<file path="src/rtl/wb_regfile.sv">
// Writeback stage register file: selects the writeback value, commits it to
// the register array, serves two bypassed decode read ports and an unbypassed
// debug port, and counts retired writes (saturating).
module wb_regfile #(
  parameter int unsigned DATA_WIDTH = 16,
  parameter int unsigned ADDR_WIDTH = 3,
  parameter bit          R0_ZERO    = 1'b1
) (
  input  logic                  clk,
  input  logic                  rst,
  input  logic                  wb_reg_write,
  input  logic                  wb_mem_to_reg,
  input  logic [DATA_WIDTH-1:0] wb_alu_result,
  input  logic [DATA_WIDTH-1:0] wb_read_data,
  input  logic [ADDR_WIDTH-1:0] wb_write_reg,
  input  logic [ADDR_WIDTH-1:0] rs_addr,
  input  logic [ADDR_WIDTH-1:0] rt_addr,
  output logic [DATA_WIDTH-1:0] rs_data,
  output logic [DATA_WIDTH-1:0] rt_data,
  output logic [DATA_WIDTH-1:0] wb_data,
  output logic                  wb_valid,
  input  logic [ADDR_WIDTH-1:0] dbg_addr,
  output logic [DATA_WIDTH-1:0] dbg_data,
  output logic [15:0]           retire_count
);

  localparam int unsigned NumRegs = 1 << ADDR_WIDTH;

  logic [DATA_WIDTH-1:0] regs [NumRegs];
  logic                  rs_is_zero;
  logic                  rt_is_zero;
  logic                  dbg_is_zero;

  // Writeback value select and effective-write qualification
  always_comb begin
    wb_data  = wb_mem_to_reg ? wb_read_data : wb_alu_result;
    wb_valid = wb_reg_write & ~(R0_ZERO & (wb_write_reg == '0));
  end

  // Register array commit; reset clears every entry and wins over a write
  always_ff @(posedge clk) begin
    if (rst) begin
      for (int i = 0; i < NumRegs; i++) begin
        regs[i] <= '0;
      end
    end else if (wb_valid) begin
      // An X on wb_reg_write evaluates false here, so storage is left intact
      regs[wb_write_reg] <= wb_data;
    end
  end

  // Decode read ports: hardwired zero, then same-cycle bypass, then storage
  always_comb begin
    rs_is_zero = R0_ZERO && (rs_addr == '0);
    rt_is_zero = R0_ZERO && (rt_addr == '0);

    if (rs_is_zero) begin
      rs_data = '0;
    end else if (wb_valid && (rs_addr == wb_write_reg)) begin
      rs_data = wb_data;
    end else begin
      rs_data = regs[rs_addr];
    end

    if (rt_is_zero) begin
      rt_data = '0;
    end else if (wb_valid && (rt_addr == wb_write_reg)) begin
      rt_data = wb_data;
    end else begin
      rt_data = regs[rt_addr];
    end
  end

  // Debug port shows committed state only
  always_comb begin
    dbg_is_zero = R0_ZERO && (dbg_addr == '0);
    dbg_data    = dbg_is_zero ? '0 : regs[dbg_addr];
  end

  // Retired-write counter; suppressed r0 writes still count, bubbles do not
  always_ff @(posedge clk) begin
    if (rst) begin
      retire_count <= '0;
    end else if (wb_reg_write && (retire_count != 16'hFFFF)) begin
      retire_count <= retire_count + 16'd1;
    end
  end

endmodule

</file>
<file path="config.mk">
export PLATFORM = asap7
export DESIGN_NAME = wb_regfile
export DESIGN_NICKNAME = d
export VERILOG_FILES = /design/src/rtl/wb_regfile.sv
export SDC_FILE = /design/constraint.sdc
export NUM_CORES = 1
export LEC_CHECK = 0
export BUFFER_PORTS_ARGS = -buffer_cell BUFx3_ASAP7_75t_R
export CAP_MARGIN = 10
export CORE_ASPECT_RATIO = 0.7
export CORE_MARGIN = 1.5
export CORE_UTILIZATION = 30
export CORNER = BC
export DETAILED_ROUTE_END_ITERATION = 6
export GPL_TIMING_DRIVEN = 1
export SKIP_CTS_REPAIR_TIMING = 1
export SLEW_MARGIN = 30
export SYNTH_ARGS = -nofsm -noshare
export SYNTH_HDL_FRONTEND = slang
export SYNTH_SLANG_ARGS = --single-unit
export TNS_END_PERCENT = 20
</file>
<file path="constraint.sdc">
# times in ps, capacitances in fF
create_clock -name clk -period 275 [get_ports clk]
set_input_delay 55 -clock clk [delete_from_list [all_inputs] [get_ports clk]]
set_output_delay 55 -clock clk [all_outputs]
set_load 5 [all_outputs]
</file>
# [Word level (Yosys, flattened, before mapping)]
# Memories as Yosys holds them, arrays and structs flattened.
# Cells that the tools add are included.
[word_totals] reg_bits=16 ram_bits=128 output_inout_bits=81 elab_cells=30 memories=1
[memory_table] memory="regs" depth=8 width=16 rd=3 rd_clocked_by_memory_dff=0 wr=8 line_no="29" source="logic [DATA_WIDTH-1:0] regs [NumRegs];"
[op_classes] add_sub_neg=1 n_eq_ne=3 muxes=14 n_bitwise=2 reduce_logical=8
[op_table] operator="$mux 16" count=7
[op_table] operator="$add 16x1->16 const B" count=1
[op_table] operator="$ne 16x16->1 const B" count=1
[op_table] operator="$reduce_or 16->1" count=1
[op_table] operator="$logic_not 3->1" count=4
[op_table] operator="$eq 3x3->1" count=2
[op_table] operator="$mux 1" count=6
[op_table] operator="$logic_and 1x1->1" count=3
[op_table] operator="$mux 3" count=1
[op_table] operator="$and 1x1->1" count=1
[op_table] operator="$not 1->1" count=1

# [Logic depth before layout (Yosys ltp)]
[logic_depth] word_depth=8 depth_mapped=8

# [Worst setup path before layout]
# Ideal clock, no wire load.
[synth_path] path_kind="input-to-output" from="input rs_addr[2]" to="output rs_data[10]" arrival_ps=211.1 t_required_ps=220.0 setup_slack_ps=8.9 path_stages=7 cell_sequence="BUFx2 > XOR2x2 > OR3x1 > OR2x2 > BUFx3 > OA211x2 > AO21x1"
[synth_via] elab_chain_len=4 elab_cells_between_ends=6
[synth_rtl] item="start, declared" line_no="16" source="input logic [ADDR_WIDTH-1:0] rs_addr,"
[synth_rtl] item="branches (longest 3 deep; another with $mem_v2 8x16)"
[synth_rtl] item="$mux 16 (*)" line_no="57" source="if (rs_is_zero) begin"
[synth_rtl] item="end, declared" line_no="18" source="output logic [DATA_WIDTH-1:0] rs_data,"
# Every way passes the cells marked *.

# [Final worst setup path]
[layout_path] from="input rt_addr[0]" to="output rt_data[8]"
[layout_via] elab_chain_len=4 elab_cells_between_ends=6
[layout_rtl] item="start, declared" line_no="17" source="input logic [ADDR_WIDTH-1:0] rt_addr,"
[layout_rtl] item="branches (longest 3 deep; another with $mem_v2 8x16)"
[layout_rtl] item="$mux 16 (*)" line_no="65" source="if (rt_is_zero) begin"
[layout_rtl] item="end, declared" line_no="19" source="output logic [DATA_WIDTH-1:0] rt_data,"
# Marks and branches as above.

==> summary.txt <==
Status -> complete, but fails checks
Failing checks -> setup timing
Per-cell routed wire length -> 2.821 um
GRT Residual Overflow -> 0
Synth async-reset ratio -> 0%
Die area -> 579.6 sq um
Net Count, Synth -> 1209
I/O Buffers -> 128
Die W -> 28.14 um
Achievable Freq -> 3.570 GHz
Multi-input combinational cell area -> 82.32 sq um
Final setup fails -> 17
Critical path endpoint -> rt_data[8]
Yosys top cell area share -> 28.13%
Post-synth top cells -> AO21x1 (182), DFFHQNx1 (128), OA21x2 (118), BUFx2 (112), OA211x2 (112)
Fin Setup TNS -> -53.93 ps
Layout cell share with drive strength beyond 1 -> 47.53%
Final Cycle Share -> 101.9%
Largest family of logic cells by synthesized area -> compound AO/OA/AOI/OAI gates
Area grow syn2layout -> 19.95%
Hpwl dp -> 2898 um
Sequential-to-total area share from yosys stat -> 28.13%
Most common cell in the netlist -> AO21x1
Worst path max stage delay -> 38 ps
Cts bufs inserted -> 17
FF+latch area -> 37.60 sq um
Setup WS pre-CTS -> -8.524 ps
WP depth -> 8
CTS root buf -> BUFx8
CTS tree -> built
Complex-gate fraction of the synthesized area -> 43.53%
Initial Utilization -> 30.58%
Cell variety after synth -> 28
Reg2reg path depth -> 5
Mapped Cells -> 1161
XOR/XNOR share of the synthesized area -> 1.362%
Vias/cell -> 7.996
Hold path start -> rst
Vias in the first global route -> 9915
Leading area contributor after synthesis -> DFFHQNx1
Total number of H-tree levels -> 4
Synthesized-area fraction occupied by and/or/nand/nor cells -> 16.96%
Worst-path clk slew -> 11 ps
Antenna Violating Nets Remaining -> 0
Dominant cells by area after synthesis -> DFFHQNx1 (28%), AO21x1 (12%), OA211x2 (9.8%)
Most frequent CP cell -> BUFx3
Max-cap violations -> 0
FF-to-FF setup slack -> 57 ps
Gr usage total -> 8.182%
Total power -> 2.462 mW
DRC -> 0
PnR worst setup slack -> -5.105 ps
NumNets Final -> 1329
Data arrival, critical path -> 225 ps
Adder-cell share of the synthesized area -> 0%
N_diodes -> 0
Synth warnings -> 1
Critical path type -> in -> out
Startpoint types -> input pin
Worst EP required -> 220 ps
DP Area -> 148.5 sq um
Relative slew slack -> 37.82%
Vias -> 11630
Die height -> 20.60 um
Pleak -> 112.6 nW
Worst vdd rail ir drop -> 5.375 mV
WL final -> 4104 um
Mean Syn Cell Area -> 0.1143 sq um
RSZ-0062 raised after global routing -> yes
Min cycle time layout -> 280.1 ps
Placed Cells incl. Taps -> 1407
CP Max Fanout -> 16
Final number of hold-violating endpoints -> 0
Cell area after synthesis -> 132.7 sq um
Clock tree buffer depth -> 2
Final design area excluding fillers -> 159.2 sq um
GP Congestion -> 0.5835
Core area -> 433.9 sq um
First-pass GRT wire length -> 5910 um
R2r startpoint -> retire_count[5]
Final Max Tran Viols -> 0
PD cells -> 15470 mW/mm^2
Pin count of the biggest net entering global routing -> 115
Critical path origin -> rt_addr[0]
Critical path's top delay family -> compound AO/OA/AOI/OAI gates
Worst slew pin tran -> 199.0 ps
Count of boundary I/O pins -> 129
Clock Sinks -> 128
Site Rows -> 64
Setup crit end kind -> primary output
Drt initial violations -> 301
Post-route insts no fill -> 1455
Fill count -> 2094
Reg2reg end -> retire_count[12]
Worst skew pair latency -> 61 ps
Hold crit path type -> in -> reg
Synth Register Bits -> 128
CP cell instances -> BUFx3, BUFx3, INVx1, AND2x2, AO21x1, OA211x2, AO21x1, BUFx3
Worst Skew -> 4.824 ps
CP max-delay cell -> AND2x2
Buf/Inv on CP -> 4
Ys flop type -> DFFHQNx1
Pre-antenna DRT Iters -> 4
power by group:
group | leakage [nW] | total, mW | internal (mW) | switching [mW]
Sequential | 21.9 | 0.768 | 0.739 | 0.0290
Combinational | 83.5 | 0.611 | 0.300 | 0.310
Clock | 7.22 | 1.08 | 0.686 | 0.398
Total | 113 | 2.46 | 1.73 | 0.737
layout by cell type (no fill, tap or decap), types with 17 or more instances in the layout:
cell	instances
AOI22x1	30
OR3x1	42
BUFx6f	29
OA211x2	112
AND2x2	91
DFFHQNx1	109
OA21x2	118
NAND2x1	79
DFFHQNx2	19
BUFx3	180
OAI21x1	106
BUFx16f	17
INVx1	101
AO21x1	182
through the flow:
step | util [%] | hold slack [ps]
global route | 36.69 | 8.311
CTS | 36.03 | 6.756
global placement | 34.23 | 46.14
finish | 36.69 | 10.11
floorplan | - | 44.98
detailed placement | 34.23 | 46.27
kinds of logic after synthesis:
kind of cell | Yosys count
XOR/XNOR | 11
AO/OA/AOI/OAI | 548
buffers and inverters | 223
flip-flops | 128
AND/OR/NAND/NOR | 251
worst register-to-register path, delay by kind of cell (launching register included):
kind	cells	stage delay [ps]
AND/OR/NAND/NOR	4	145
flip-flops	1	50
AO/OA/AOI/OAI	1	11
flip-flops by register name, summed over array words and instances, names as in the netlist:
name          count
retire_count     16
regs            112
layout make-up:
type	instances	area share, %
inverter	105	2.922
timing repair buffer	219	13.89
tap	161	2.949
sequential	128	23.62
clock inverter	11	0.9617
clock buffer	21	3.948
multi-input combinational	810	51.71
per-layer routing:
layer	GRT usage [%]	routed length [um]	share of wire, %
M2	20.53	1671	41
M7	0	0	0
M3	14.63	1787	44
M6	0	0	0
M4	3.176	542	13
M5	1.677	102	2.5
worst min-delay path by stage:
| stage | cells past startpoint | slack, ps | to |
|---|---|---|---|
| after CTS | 2 | 7 | retire_count[15] |
| after floorplan | 2 | 45 | regs[2][0] |
| after global routing | 2 | 8 | retire_count[15] |
| final | 2 | 10 | retire_count[15] |
| after detailed placement | 2 | 46 | regs[2][14] |
| after global placement | 2 | 46 | regs[2][15] |
Power figures use the tool's default switching activity.
